## src/rtl/pipe_ctrl_pkg.sv

```systemverilog
// Shared types for the pipeline control slice: MDU sequencer states and the
// default stall-counter width.
package pipe_ctrl_pkg;

    localparam int unsigned STALL_CNT_W = 16;

    typedef enum logic [1:0] {
        IDLE = 2'd0,
        BUSY = 2'd1,
        DONE = 2'd2
    } mdu_state_t;

endpackage

```

## src/rtl/mdu_seq.sv

```systemverilog
// Multiply/divide hold sequencer; present only when HAZARD_MDU_EN is defined,
// otherwise the hold output is tied low and the inputs are ignored.
module mdu_seq
    import pipe_ctrl_pkg::*;
(
    input  logic clk,
    input  logic rst_n,
    input  logic mdu_startE,
    input  logic mdu_ready,
    input  logic excM,
    output logic mdu_hold
);

`ifdef HAZARD_MDU_EN
    mdu_state_t state, state_next;

    always_ff @(posedge clk or negedge rst_n) begin
        if (!rst_n) begin
            state <= IDLE;
        end else begin
            state <= state_next;
        end
    end

    // DONE deliberately ignores mdu_startE: the finished instruction is
    // still in E during its release cycle and must not restart.
    always_comb begin
        state_next = state;
        mdu_hold   = 1'b0;
        case (state)
            IDLE: begin
                if (mdu_startE && !excM) begin
                    state_next = BUSY;
                    mdu_hold   = 1'b1;
                end
            end
            BUSY: begin
                mdu_hold = 1'b1;
                if (excM) begin
                    state_next = IDLE;
                end else if (mdu_ready) begin
                    state_next = DONE;
                end
            end
            DONE: begin
                state_next = IDLE;
            end
            default: begin
                state_next = IDLE;
            end
        endcase
    end
`else
    logic unused_mdu;
    assign unused_mdu = clk ^ rst_n ^ mdu_startE ^ mdu_ready ^ excM;
    assign mdu_hold   = 1'b0;
`endif

endmodule

```

## src/rtl/pipeline_hazard_ctrl.sv

```systemverilog
// Stall/flush sequencer for the 5-stage pipeline with a saturating stall counter.
// The MDU hold sequence is built only when HAZARD_MDU_EN is defined.
`ifndef REG_SIZE
`define REG_SIZE 4:0
`endif

module pipeline_hazard_ctrl
    import pipe_ctrl_pkg::*;
#(
    parameter int unsigned CNT_W = STALL_CNT_W
) (
    input  logic             clk,
    input  logic             rst_n,
    input  logic [`REG_SIZE] rsD,
    input  logic [`REG_SIZE] rtD,
    input  logic [`REG_SIZE] rtE,
    input  logic [`REG_SIZE] writeRegAddrE,
    input  logic [`REG_SIZE] writeRegAddrM,
    input  logic             Regfile_weE,
    input  logic             memToRegE,
    input  logic             memToRegM,
    input  logic             branchD,
    input  logic             jrD,
    input  logic             pcSrcD,
    input  logic             excM,
    input  logic             mdu_startE,
    input  logic             mdu_ready,
    input  logic             cnt_clr,
    output logic             stallF,
    output logic             stallD,
    output logic             stallE,
    output logic             flushD,
    output logic             flushE,
    output logic             flushM,
    output logic             mdu_busy,
    output logic [CNT_W-1:0] stall_cnt
);

    logic lwstall;
    logic brstall;
    logic mdu_hold;

    mdu_seq u_mdu_seq (
        .clk        (clk),
        .rst_n      (rst_n),
        .mdu_startE (mdu_startE),
        .mdu_ready  (mdu_ready),
        .excM       (excM),
        .mdu_hold   (mdu_hold)
    );

    assign lwstall = memToRegE && (rtE != '0) && ((rtE == rsD) || (rtE == rtD));

    assign brstall = (branchD || jrD) &&
                     ((Regfile_weE && (writeRegAddrE != '0) &&
                       ((writeRegAddrE == rsD) || (writeRegAddrE == rtD))) ||
                      (memToRegM && (writeRegAddrM != '0) &&
                       ((writeRegAddrM == rsD) || (writeRegAddrM == rtD))));

    // Reset gates every control low combinationally, ahead of the priority chain.
    always_comb begin
        stallF = 1'b0;
        stallD = 1'b0;
        stallE = 1'b0;
        flushD = 1'b0;
        flushE = 1'b0;
        flushM = 1'b0;
        if (!rst_n) begin
            flushD = 1'b0;
        end else if (excM) begin
            flushD = 1'b1;
            flushE = 1'b1;
            flushM = 1'b1;
        end else if (mdu_hold) begin
            stallF = 1'b1;
            stallD = 1'b1;
            stallE = 1'b1;
            flushM = 1'b1;
        end else if (lwstall || brstall) begin
            stallF = 1'b1;
            stallD = 1'b1;
            flushE = 1'b1;
        end else begin
            flushD = pcSrcD;
        end
    end

    assign mdu_busy = rst_n && mdu_hold;

    always_ff @(posedge clk or negedge rst_n) begin
        if (!rst_n) begin
            stall_cnt <= '0;
        end else if (cnt_clr) begin
            stall_cnt <= '0;
        end else if (stallF && (stall_cnt != '1)) begin
            stall_cnt <= stall_cnt + 1'b1;
        end
    end

endmodule

```

## config.mk

```make
export PLATFORM = ihp-sg13g2
export DESIGN_NAME = pipeline_hazard_ctrl
export DESIGN_NICKNAME = d
export VERILOG_FILES = /design/src/rtl/pipe_ctrl_pkg.sv /design/src/rtl/mdu_seq.sv /design/src/rtl/pipeline_hazard_ctrl.sv
export SDC_FILE = /design/constraint.sdc
export NUM_CORES = 1
export LEC_CHECK = 0
export BUFFER_PORTS_ARGS = -buffer_cell sg13g2_buf_2
export CAP_MARGIN = 10
export CORE_MARGIN = 24
export CORE_UTILIZATION = 25
export CTS_BUF_LIST = sg13g2_buf_4 sg13g2_buf_8
export CTS_CLUSTER_SIZE = 8
export DETAILED_ROUTE_END_ITERATION = 16
export GPL_TIMING_DRIVEN = 0
export HOLD_SLACK_MARGIN = 0.15
export PLACE_DENSITY = 0.5
export SKIP_LAST_GASP = 1
export SLEW_MARGIN = 5
export SYNTH_ARGS = -nofsm -noshare
export SYNTH_HDL_FRONTEND = slang
export SYNTH_SLANG_ARGS = --single-unit
```

## constraint.sdc

```tcl
create_clock -name clk -period 1.5 [get_ports clk]
set_input_delay 0.3 -clock clk [delete_from_list [all_inputs] [get_ports clk]]
set_output_delay 0.3 -clock clk [all_outputs]
set_load 0.01 [all_outputs]
```

==> impl_summary.txt, run 1 <==
----------------------------------------------------
[Status]
  Status ... complete, but fails checks
  Failing checks ... negative setup slack

[Yosys]
  Most common cell in the netlist ... sg13g2_xor2_1
  Total number of yosys warnings ... 1
  Summed instance area of the synthesized netlist ... roughly 2500 µm²
  XOR/XNOR share of the synthesized area ... 17.3%
  Ranking of synthesized cells by instance count ... 30 x sg13g2_xor2_1, 17 x sg13g2_nor2_1, 16 x sg13g2_dfrbpq_1, 14 x sg13g2_nor3_1, 12 x sg13g2_inv_1
  Most used flip-flop cell after synthesis ... sg13g2_dfrbpq_1
  Mapped Avg Cell Area ... 14.0 µm²
  Synth top area cells ... sg13g2_dfrbpq_1 31%, sg13g2_xor2_1 17%, sg13g2_nor3_1 5.0%
  Register area share after synthesis ... 31.1%
  Synth top area share ... 31.1%
  Post-synthesis share of cell area spent on and, or, nand and nor gates ... a little under a third
  Synth Register Bits ... 16
  Mux contribution to synthesized area ... 4.31%
  Combinational family with the most area after synthesis ... simple AND/OR/NAND/NOR gates
  Area fraction in compound gates after synthesis ... 9.77%
  Synth Instances ... 180
  Yosys top cell by area ... sg13g2_dfrbpq_1
  Yosys cell types ... 32

[Placed design]
  Routability congestion estimate from global placement ... 0.540
  Post-placement cell area ... 3080 µm²
  Pre-CTS setup slack ... -504 ps
  Port buffer count ... 55
  Total half-perimeter wirelength after legalization and detailed placement ... 5400 µm
  Cell Count Post-Placement ... about 240

[Drt]
  Count of vias placed by the detailed router ... 1,491
  Total routed wire length on the Metal2 layer ... 3720 µm
  Wire length on Metal3 ... about 3200 µm
  Iter 0 DRT Violations ... 62
  DR WL/cell ... approximately 26 µm
  Drt pass-1 iters ... 4
  Via count normalized by instance count ... 5.63
  DRC Markers ... 0
  Wirelength, routed ... 6950 µm
  Post-route ant nets ... 0
  Detail Route Metal4 WL ... 42 µm

[Clocking]
  Clock latency at the later pin of the worst-skew pair ... about 190 ps
  Clock tree from TritonCTS ... done
  CTS H-Tree Depth ... 2
  Clock sink count ... 16
  CTS Hold Buffers Added ... 0
  Root cell of the clock tree ... sg13g2_buf_4
  Register clock-pin slew on the reported worst setup and hold paths ... roughly 40 ps
  Total CTS buffers ... 5
  Clk buf depth ... 2

[Global route]
  Antenna violations before repair ... 0
  Maximum number of pins on one net before global-route repair ... 9
  Wire length of the first global-routing pass ... 10,500 µm
  Overflow left after global routing ... 0
  Overall routing resource usage ... under 10%
  Number of global-route vias before repair ... 1,578

[Power]
  Leak Pwr ... 0.388 µW
  Power per cell area ... 278 nW/µm²
  Peak VDD IR ... 0.00854 V

[Floorplanning]
  Starting density of the core ... 26.6%
  Placeable Area ... 9480 µm²
  Die Footprint ... 22,000 µm²
  Number of well taps ... 0
  Floorplan die height ... 148 µm
  Boundary Pins ... 60
  Number of standard-cell rows in the floorplan ... 25
  Die Width ... 148 µm

[Timing]
  Worst slew pin tran ... 242 ps
  Part of the cycle the worst path needs ... 104%
  Minimum clock period after layout ... 1570 ps
  Setup repair after global routing missed its margin ... yes
  Slew Limit Headroom ... 90.3%
  Worst-case clock skew ... 2.17 ps
  Number of endpoints with negative hold slack in the final report ... 0
  Fmax ... 639 MHz
  Final Slew Violations ... 0
  Worst Setup Slack, final ... -65.6 ps
  Max-fanout violation count ... 0
  Final setup viols ... 3
  Hold Worst Slack ... 309 ps

[Layout]
  Number of antenna cells inserted ... 0
  Final-layout fill cell count ... 628
  Number of nets in the finished design ... about 300
  Final cell count without fillers ... about 270
  Register bank with the most flops ... stall_cnt
  Registers with the highest flip-flop counts ... stall_cnt: 16 flops
  Number of flip-flops under the largest register name ... 16
  Post-route design area ... roughly 3500 µm²
  Area added between synthesis and finish ... 40.0%
  Ratio of cells with drive above 1 in the final layout ... approximately a third

[Setup path]
  Worst setup path category ... in2out
  Crit path max-delay cell type ... sg13g2_or4_1
  Cells traversed along the worst timing path ... buf_16, or4_1, o21ai_1, buf_1, nor2_2, nor3_2, nand2b_1, and2_1, buf_2
  CP Max Fanout ... 3
  Critical Path End Type ... primary output
  Worst path required time ... 1200 ps
  Arrival time at the worst endpoint ... 1270 ps
  Maximum single-stage delay on the critical path ... 220 ps
  Critical Path Source Type ... primary input

[Job]
  Reported max-cap violation count ... 0

[Worst hold path]
  Class of the tightest hold or removal check ... reg2reg

----------------------------------------------------
[where the power goes]
part	switching [µW]	total, µW	internal (µW)
registers	0.669	578	578
logic	87.7	182	94.3
clock network	101	223	122
[critical path: cells and delay by family]
family	cells	cell delay, ps
AOI/OAI and AO/OA	1	160
buffers and inverters	3	260
and+or+nand+nor	5	540
[what timing repair did]
item                       4_1_cts  5_1_grt
setup buffers                   10        9
resized for setup               17       20
setup endpoints to repair       17       20
pin swaps                        8       20
[cell usage in the layout, fill, tap and decap left out, types with 6 or more instances in the layout]
cell type / instances
sg13g2_xor2_1: 30
sg13g2_nor2b_1: 8
sg13g2_nor3_2: 10
sg13g2_inv_1: 11
sg13g2_buf_2: 50
sg13g2_buf_4: 13
sg13g2_mux2_1: 6
sg13g2_a21oi_1: 11
sg13g2_o21ai_1: 11
sg13g2_dfrbpq_1: 14
sg13g2_buf_1: 23
sg13g2_nor3_1: 6
sg13g2_nor2_1: 16
sg13g2_nand2_1: 10
[kinds of logic after synthesis]
kind of cell | count (synthesis)
compound gates | 26
xor+xnor | 30
buf+inv | 20
flops | 16
mux | 6
other cells | 1
simple gates | 81
[routing by layer]
layer / vias to the layer above / part of all wire [%] / global-route usage [%]
Metal5: - / 0 / 0
Metal4: 0 / 0.60 / 0
Metal3: 12 / 46 / 7.14
Metal2: 690 / 53 / 10.6
Metal1: 789 / - / -
[path summary, 6_finish.rpt]
| kind | start | to | slack (ps) | cells past startpoint |
|---|---|---|---|---|
| max | rtE[2] | flushE | -70 | 9 |
| min | stall_cnt[15]$_DFFE_PN0P_ | stall_cnt[15]$_DFFE_PN0P_ | 310 | 2 |
| max reg2reg | stall_cnt[2]$_DFFE_PN0P_ | stall_cnt[5]$_DFFE_PN0P_ | 130 | 9 |
| min reg2reg | stall_cnt[15]$_DFFE_PN0P_ | stall_cnt[15]$_DFFE_PN0P_ | 310 | 2 |
| max in group asynchronous | rst_n | stall_cnt[13]$_DFFE_PN0P_ | 830 | 2 |
| min in group asynchronous | rst_n | stall_cnt[7]$_DFFE_PN0P_ | 360 | 1 |
[layout make-up]
type	count	area [µm²]	share of cell area (%)
Multi-Input combinational cell	143	1660	47.0
Timing Repair Buffer	79	816	23.1
Sequential cell	16	787	22.3
Buffer	8	105	2.98
Inverter	12	78.0	2.21
Clock buffer	5	72.6	2.05
Tie cell	2	14.5	0.411
[stage by stage]
step | total power, µW | TNS (ps) | util [%]
2_1_floorplan | 657 | 0 | -
3_3_place_gp | 730 | -1450 | 32.0
3_5_place_dp | 734 | -5230 | 32.5
4_1_cts | 974 | -248 | 35.2
5_1_grt | 1030 | -436 | 37.3
6_report | 983 | -181 | 37.3
Note: power is estimated with default switching activity, not from simulation.
==> inputs of run 2 (changes only) <==
--- a/config.mk
+++ b/config.mk
@@ -20,3 +20,4 @@
 export SYNTH_ARGS = -nofsm -noshare
 export SYNTH_HDL_FRONTEND = slang
+export SYNTH_HIERARCHICAL = 1
 export SYNTH_SLANG_ARGS = --single-unit
==> constraint.sdc (replaced) <==
create_clock -name clk -period 1.5 [get_ports clk]
set_input_delay 0.075 -clock clk [delete_from_list [all_inputs] [get_ports clk]]
set_output_delay 0.075 -clock clk [all_outputs]
set_load 0.01 [all_outputs]
==> impl_summary.txt, run 2 <==
----------------------------------------------------
[Power]
  Peak VDD IR ... 0.00201 V
  Combinational power share ... a little under a fifth
  Sequential cell fraction of total power ... 58.4%
  Net switching fraction of the power ... 20.3%
  Power per cell area ... 307 nW/µm²
  Clock Power Share ... 22.4%
  Internal Dissipation ... 792 µW
  Net switching power ... approximately 200 µW
  Leak Pwr ... 0.401 µW

[Setup path]
  CP Max Fanout ... 5
  R2r worst-path depth ... 7
  Last element of the critical path ... stall_cnt[11]$_DFFE_PN0P_
  Worst setup path category ... reg2reg
  Critical Path End Type ... register
  Internal reg-to-reg setup slack ... about 43 ps
  Worst path required time ... 1560 ps
  First element of the critical path ... stall_cnt[1]$_DFFE_PN0P_
  Critical Path Source Type ... register
  Arrival time at the worst endpoint ... 1510 ps
  Beginning of the worst register-to-register path ... stall_cnt[1]$_DFFE_PN0P_
  RR Endpoint ... stall_cnt[11]$_DFFE_PN0P_

[Layout]
  Number of antenna cells inserted ... 0
  Number of flip-flops under the largest register name ... 16
  Area added between synthesis and finish ... 28.9%
  Registers with the highest flip-flop counts ... stall_cnt: 16 flops
  Ratio of cells with drive above 1 in the final layout ... 31.0%
  Register bank with the most flops ... stall_cnt
  Commonest non-fill, non-tap cells in the layout ... 58 x sg13g2_buf_2, 22 x sg13g2_xor2_1, 16 x sg13g2_dfrbpq_1
  Most common cell after layout, fill and taps aside ... sg13g2_buf_2
  Number of nets in the finished design ... 287
  Post-route design area ... ~3200 µm²

[Drt]
  Wirelength, routed ... approximately 7100 µm
  Via count normalized by instance count ... about 5.7
  Iter 0 DRT Violations ... 55
  Post-route ant nets ... 0
  DR WL/cell ... 28.7 µm
  Count of vias placed by the detailed router ... ~1,400
  Drt pass-1 iters ... 4
  DRC Markers ... 0

[Floorplanning]
  Starting density of the core ... 26.7%
  Die Footprint ... 22,000 µm²
  Floorplan die height ... 148 µm
  Number of well taps ... 0
  Die Width ... 148 µm
  Boundary Pins ... 60
  Placeable Area ... approximately 9400 µm²
  Number of standard-cell rows in the floorplan ... 25

[Worst hold path]
  Class of the tightest hold or removal check ... in2async

[Yosys]
  Yosys top cell by area ... sg13g2_dfrbpq_1
  XOR/XNOR share of the synthesized area ... between 10% and 20%
  Register area share after synthesis ... 31.2%
  Synth Instances ... 174
  Mux contribution to synthesized area ... 2.89%
  Most common cell in the netlist ... sg13g2_xor2_1
  Summed instance area of the synthesized netlist ... 2510 µm²
  Mapped Avg Cell Area ... about 14 µm²
  Post-synthesis share of cell area spent on and, or, nand and nor gates ... around 30%
  Syn nets ... about 210
  Area fraction in compound gates after synthesis ... between 10% and 20%
  Synth top area share ... 31.2%
  Most used flip-flop cell after synthesis ... sg13g2_dfrbpq_1
  Ranking of synthesized cells by instance count ... 22 x sg13g2_xor2_1, 16 x sg13g2_dfrbpq_1, 15 x sg13g2_o21ai_1, 12 x sg13g2_a21oi_1, 11 x sg13g2_inv_1
  Combinational family with the most area after synthesis ... simple AND/OR/NAND/NOR gates
  Synth top area cells ... sg13g2_dfrbpq_1 31%, sg13g2_xor2_1 13%, sg13g2_o21ai_1 5.4%
  Yosys cell types ... 34
  Synth Register Bits ... 16
  Total number of yosys warnings ... 4

[Timing]
  Minimum clock period after layout ... roughly 1500 ps
  Worst Setup Slack, final ... 43.2 ps
  Max-fanout violation count ... 0
  Final setup viols ... 0
  Final Slew Violations ... 0
  Worst-case clock skew ... 2.83 ps
  Part of the cycle the worst path needs ... 97.1%
  Number of endpoints with negative hold slack in the final report ... 0
  Slew Limit Headroom ... about nine tenths
  Fmax ... 686 MHz
  Setup repair after global routing missed its margin ... yes
  Worst slew pin tran ... between 200 and 300 ps

[Status]
  Status ... completed

[Job]
  Reported max-cap violation count ... 0

[Global route]
  Overflow left after global routing ... 0
  Overall routing resource usage ... 4.50%
  Antenna violations before repair ... 0
  Number of global-route vias before repair ... 1,586
  Maximum number of pins on one net before global-route repair ... 9
  Wire length of the first global-routing pass ... 10,900 µm

[Clocking]
  Clock sink count ... 16
  Register clock-pin slew on the reported worst setup and hold paths ... roughly 40 ps
  Clock tree from TritonCTS ... done
  CTS H-Tree Depth ... 2
  Clock latency at the later pin of the worst-skew pair ... roughly 190 ps
  Root cell of the clock tree ... sg13g2_buf_4
  Total CTS buffers ... 5
  Clk buf depth ... 2

[Placed design]
  Routability congestion estimate from global placement ... about 0.56
  Port buffer count ... between 50 and 60
  Post-placement cell area ... around 3100 µm²
  Total half-perimeter wirelength after legalization and detailed placement ... 5840 µm
  Pre-CTS setup slack ... -257 ps

----------------------------------------------------
-- run 2: cell count changes in the layout (fill, tap and decap cells not counted), moves of 8 or more --
| cell | delta |
|---|---|
| sg13g2_buf_2 | +8 |
| sg13g2_xor2_1 | -8 |
| sg13g2_buf_1 | -11 |
| sg13g2_xnor2_1 | +8 |
-- run 2: critical path: stages (launching register included) --
cell and delay, ps:
sg13g2_dfrbpq_1 230, sg13g2_and4_1 190, sg13g2_and3_1 160, sg13g2_and3_2 180, sg13g2_and3_2 190, sg13g2_nand4_1 150
sg13g2_or3_1 160, sg13g2_a21oi_1 80
-- run 2: logic make-up after synthesis --
logic type                after synthesis
other                                   1
buffers and inverters                  18
AOI/OAI and AO/OA                      32
xor gates and xnor gates               30
and+or+nand+nor                        73
muxes                                   4
DFF                                    16
-- run 2: per-layer routing --
| metal | up-vias | global-route usage [%] | wire length, µm |
|---|---|---|---|
| Metal5 | - | 0 | 0 |
| Metal4 | 0 | 0 | 118 |
| Metal3 | 20 | 8.20 | 3530 |
| Metal2 | 618 | 9.97 | 3470 |
| Metal1 | 777 | - | - |
-- run 2: worst min-delay path by stage --
stage	startpoint	end	slack [ps]	cells past startpoint
2_1_floorplan	rst_n	stall_cnt[0]$_DFFE_PN0P_	170	0
3_3_place_gp	cnt_clr	stall_cnt[15]$_DFFE_PN0P_	300	4
3_5_place_dp	cnt_clr	stall_cnt[15]$_DFFE_PN0P_	320	4
4_1_cts	rst_n	stall_cnt[6]$_DFFE_PN0P_	300	2
5_1_grt	rst_n	stall_cnt[8]$_DFFE_PN0P_	320	2
6_report	rst_n	stall_cnt[11]$_DFFE_PN0P_	290	2
-- run 2: repair_timing --
action,in CTS,in global routing
pin swaps,2,2
setup endpoints to repair,10,13
hold buffers,1,0
setup buffers,3,1
hold endpoints to repair,2,0
gates cloned,0,0
gates resized for setup,5,4
-- run 2: power groups by stage --
stage | sequential, µW | combinational, µW | clock (µW)
floorplan | 587 | 87.3 | 0
global route | 580 | 210 | 251
detailed placement | 586 | 178 | 0
finish | 580 | 190 | 223
CTS | 580 | 186 | 230
global placement | 586 | 168 | 0
-- run 2: cell type report --
class	count	area, µm²
fillers	638	6190
multi-input cells	139	1600
tie cells	1	7.26
plain buffers	7	81.6
inverters	11	59.9
flip-flops and latches	16	784
repair buffers	69	639
clock buffers	5	72.6
-- run 2: per-stage QoR --
step	total power (µW)	utilization, %	hold slack (ps)	cells	setup TNS, ps
2_1_floorplan	674	-	172	174	0
3_3_place_gp	754	31.9	301	229	0
3_5_place_dp	765	32.6	317	238	-3060
6_report	993	34.3	286	248	0
5_1_grt	1040	34.3	319	248	-102
4_1_cts	996	34.0	304	247	0
==> inputs of run 3 (changes only) <==
- clock period: 1.5 -> 1.6 ns (I/O delays scaled with it)
==> impl_summary.txt, run 3 (synthesized netlist as in run 2, its figures left out) <==
----------------------------------------------------
[Drt]
  DR WL/cell ... about 28 µm
  Post-route ant nets ... 0
  Wirelength, routed ... 6990 µm
  Iter 0 DRT Violations ... 59
  Detail Route Metal4 WL ... 52 µm
  Via count normalized by instance count ... 5.74
  Drt pass-1 iters ... 4
  Wire length on Metal3 ... 3520 µm
  Count of vias placed by the detailed router ... ~1,400
  Total routed wire length on the Metal2 layer ... 3420 µm
  DRC Markers ... 0

[Setup path]
  Arrival time at the worst endpoint ... 1590 ps
  Critical Path End Type ... register
  Maximum single-stage delay on the critical path ... 200 ps
  Worst path required time ... 1670 ps
  Crit path max-delay cell type ... sg13g2_and4_1
  CP Max Fanout ... 8
  Critical Path Source Type ... primary input
  Worst setup path category ... in2reg
  Cells traversed along the worst timing path ... buf_2, xor2_1, nor3_1, nand3_1, a221oi_1, buf_2, buf_1, or3_1, buf_8, buf_1, and4_1, mux2_1

[Clocking]
  Clock sink count ... 16
  Total CTS buffers ... 5
  CTS H-Tree Depth ... 2
  Clk buf depth ... 2
  Register clock-pin slew on the reported worst setup and hold paths ... ~40 ps
  Root cell of the clock tree ... sg13g2_buf_4
  Clock tree from TritonCTS ... done
  Clock latency at the later pin of the worst-skew pair ... 190 ps

[Timing]
  Max-fanout violation count ... 0
  Fmax ... between 600 and 700 MHz
  Part of the cycle the worst path needs ... around 95%
  Worst slew pin tran ... 271 ps
  Minimum clock period after layout ... 1520 ps
  Final Slew Violations ... 0
  Number of endpoints with negative hold slack in the final report ... 0
  Final setup viols ... 0
  Setup total negative slack ... 0 ps
  Worst-case clock skew ... between 3 and 4 ps
  Slew Limit Headroom ... 89.2%

[Layout]
  Registers with the highest flip-flop counts ... stall_cnt: 16 flops
  Number of nets in the finished design ... between 200 and 300
  Ratio of cells with drive above 1 in the final layout ... between 20% and 30%
  Post-route design area ... roughly 3200 µm²
  Number of antenna cells inserted ... 0
  Final cell count without fillers ... 247
  Register bank with the most flops ... stall_cnt
  Area added between synthesis and finish ... 27.3%
  Number of flip-flops under the largest register name ... 16
  Most common cell after layout, fill and taps aside ... sg13g2_buf_2
  Commonest non-fill, non-tap cells in the layout ... 58 x sg13g2_buf_2, 22 x sg13g2_xor2_1, 16 x sg13g2_dfrbpq_1

[Global route]
  Overall routing resource usage ... 4.50%
  Overflow left after global routing ... 0
  Maximum number of pins on one net before global-route repair ... 9
  Number of global-route vias before repair ... 1,580
  Wire length of the first global-routing pass ... around 11,000 µm
  Antenna violations before repair ... 0

[Power]
  Power per cell area ... 289 nW/µm²
  Leak Pwr ... just over 0.4 µW
  Peak VDD IR ... ~0.0019 V

[Job]
  Reported max-cap violation count ... 0

[Floorplanning]
  Starting density of the core ... 26.7%
  Boundary Pins ... 60
  Floorplan die height ... between 100 and 150 µm
  Die Width ... approximately 150 µm
  Number of standard-cell rows in the floorplan ... 25
  Placeable Area ... around 9400 µm²
  Die Footprint ... 22,000 µm²
  Number of well taps ... 0

[Placed design]
  Cell Count Post-Placement ... 238
  Routability congestion estimate from global placement ... 0.561
  Port buffer count ... 55
  Post-placement cell area ... 3080 µm²
  Total half-perimeter wirelength after legalization and detailed placement ... 5840 µm

[Worst hold path]
  Class of the tightest hold or removal check ... in2async

[Status]
  Status ... completed

----------------------------------------------------
run 3: changes by cell type in the layout (fill, tap and decap cells not counted):
cell and delta:
sg13g2_buf_1 +1, sg13g2_buf_4 -1, sg13g2_buf_8 -1, sg13g2_nor3_1 +1, sg13g2_nor3_2 -1
run 3: where the power goes:
group / switching [µW] / internal [µW]
Sequential: 1.46 / 542
Clock: 94.7 / 114
Combinational: 91.5 / 80.9
Total: 188 / 738
run 3: timing repair:
item                                    in CTS  in global routing
setup buffers                                1                  2
hold endpoints to repair                     2                  0
endpoints found under the setup margin       1                  4
resized for setup                            2                  1
pin swaps                                    1                  2
hold buffers                                 1                  0
cloned                                       0                  0
run 3: cell type report:
type,instances,area [µm²]
Fill cell,640,6230
Timing Repair Buffer,68,608
Multi-Input combinational cell,139,1590
Sequential cell,16,784
Buffer,7,81.6
Tie cell,1,7.26
Inverter,11,59.9
Clock buffer,5,72.6
run 3: metrics by stage:
step	power, µW	hold WS, ps	utilization (%)	worst slack [ps]
4_1_cts	929	309	33.7	7.14
3_3_place_gp	707	306	31.9	99.2
5_1_grt	970	327	33.9	-13.6
3_5_place_dp	717	322	32.6	-162
6_report	926	295	33.9	83.8
2_1_floorplan	632	177	-	246
run 3: path summary, 6_finish.rpt:
check                                         start  cells past startpoint                         to  slack [ps]
max in group asynchronous                     rst_n                      3   stall_cnt[3]$_DFFE_PN0P_         970
min reg2reg                stall_cnt[5]$_DFFE_PN0P_                      2   stall_cnt[5]$_DFFE_PN0P_         340
max                                          rtD[1]                     12   stall_cnt[8]$_DFFE_PN0P_          80
max reg2reg                stall_cnt[0]$_DFFE_PN0P_                      7  stall_cnt[11]$_DFFE_PN0P_         110
min                                           rst_n                      2  stall_cnt[11]$_DFFE_PN0P_         290
min in group clk                               excM                      5  stall_cnt[12]$_DFFE_PN0P_         310
run 3: per-layer routing:
| layer | vias to the layer above | share of wire, % | track usage (%) |
|---|---|---|---|
| Metal5 | - | 0 | 0 |
| Metal4 | 0 | 0.74 | 0 |
| Metal3 | 8 | 50 | 8.20 |
| Metal2 | 636 | 49 | 9.97 |
| Metal1 | 773 | - | - |
run 3: worst max-delay path, delay by kind of cell:
family                 cells  cell delay (ps)
AND/OR/NAND/NOR            4              570
buffers and inverters      5              530
multiplexers               1              160
AO/OA/AOI/OAI              1              150
XOR/XNOR                   1              100
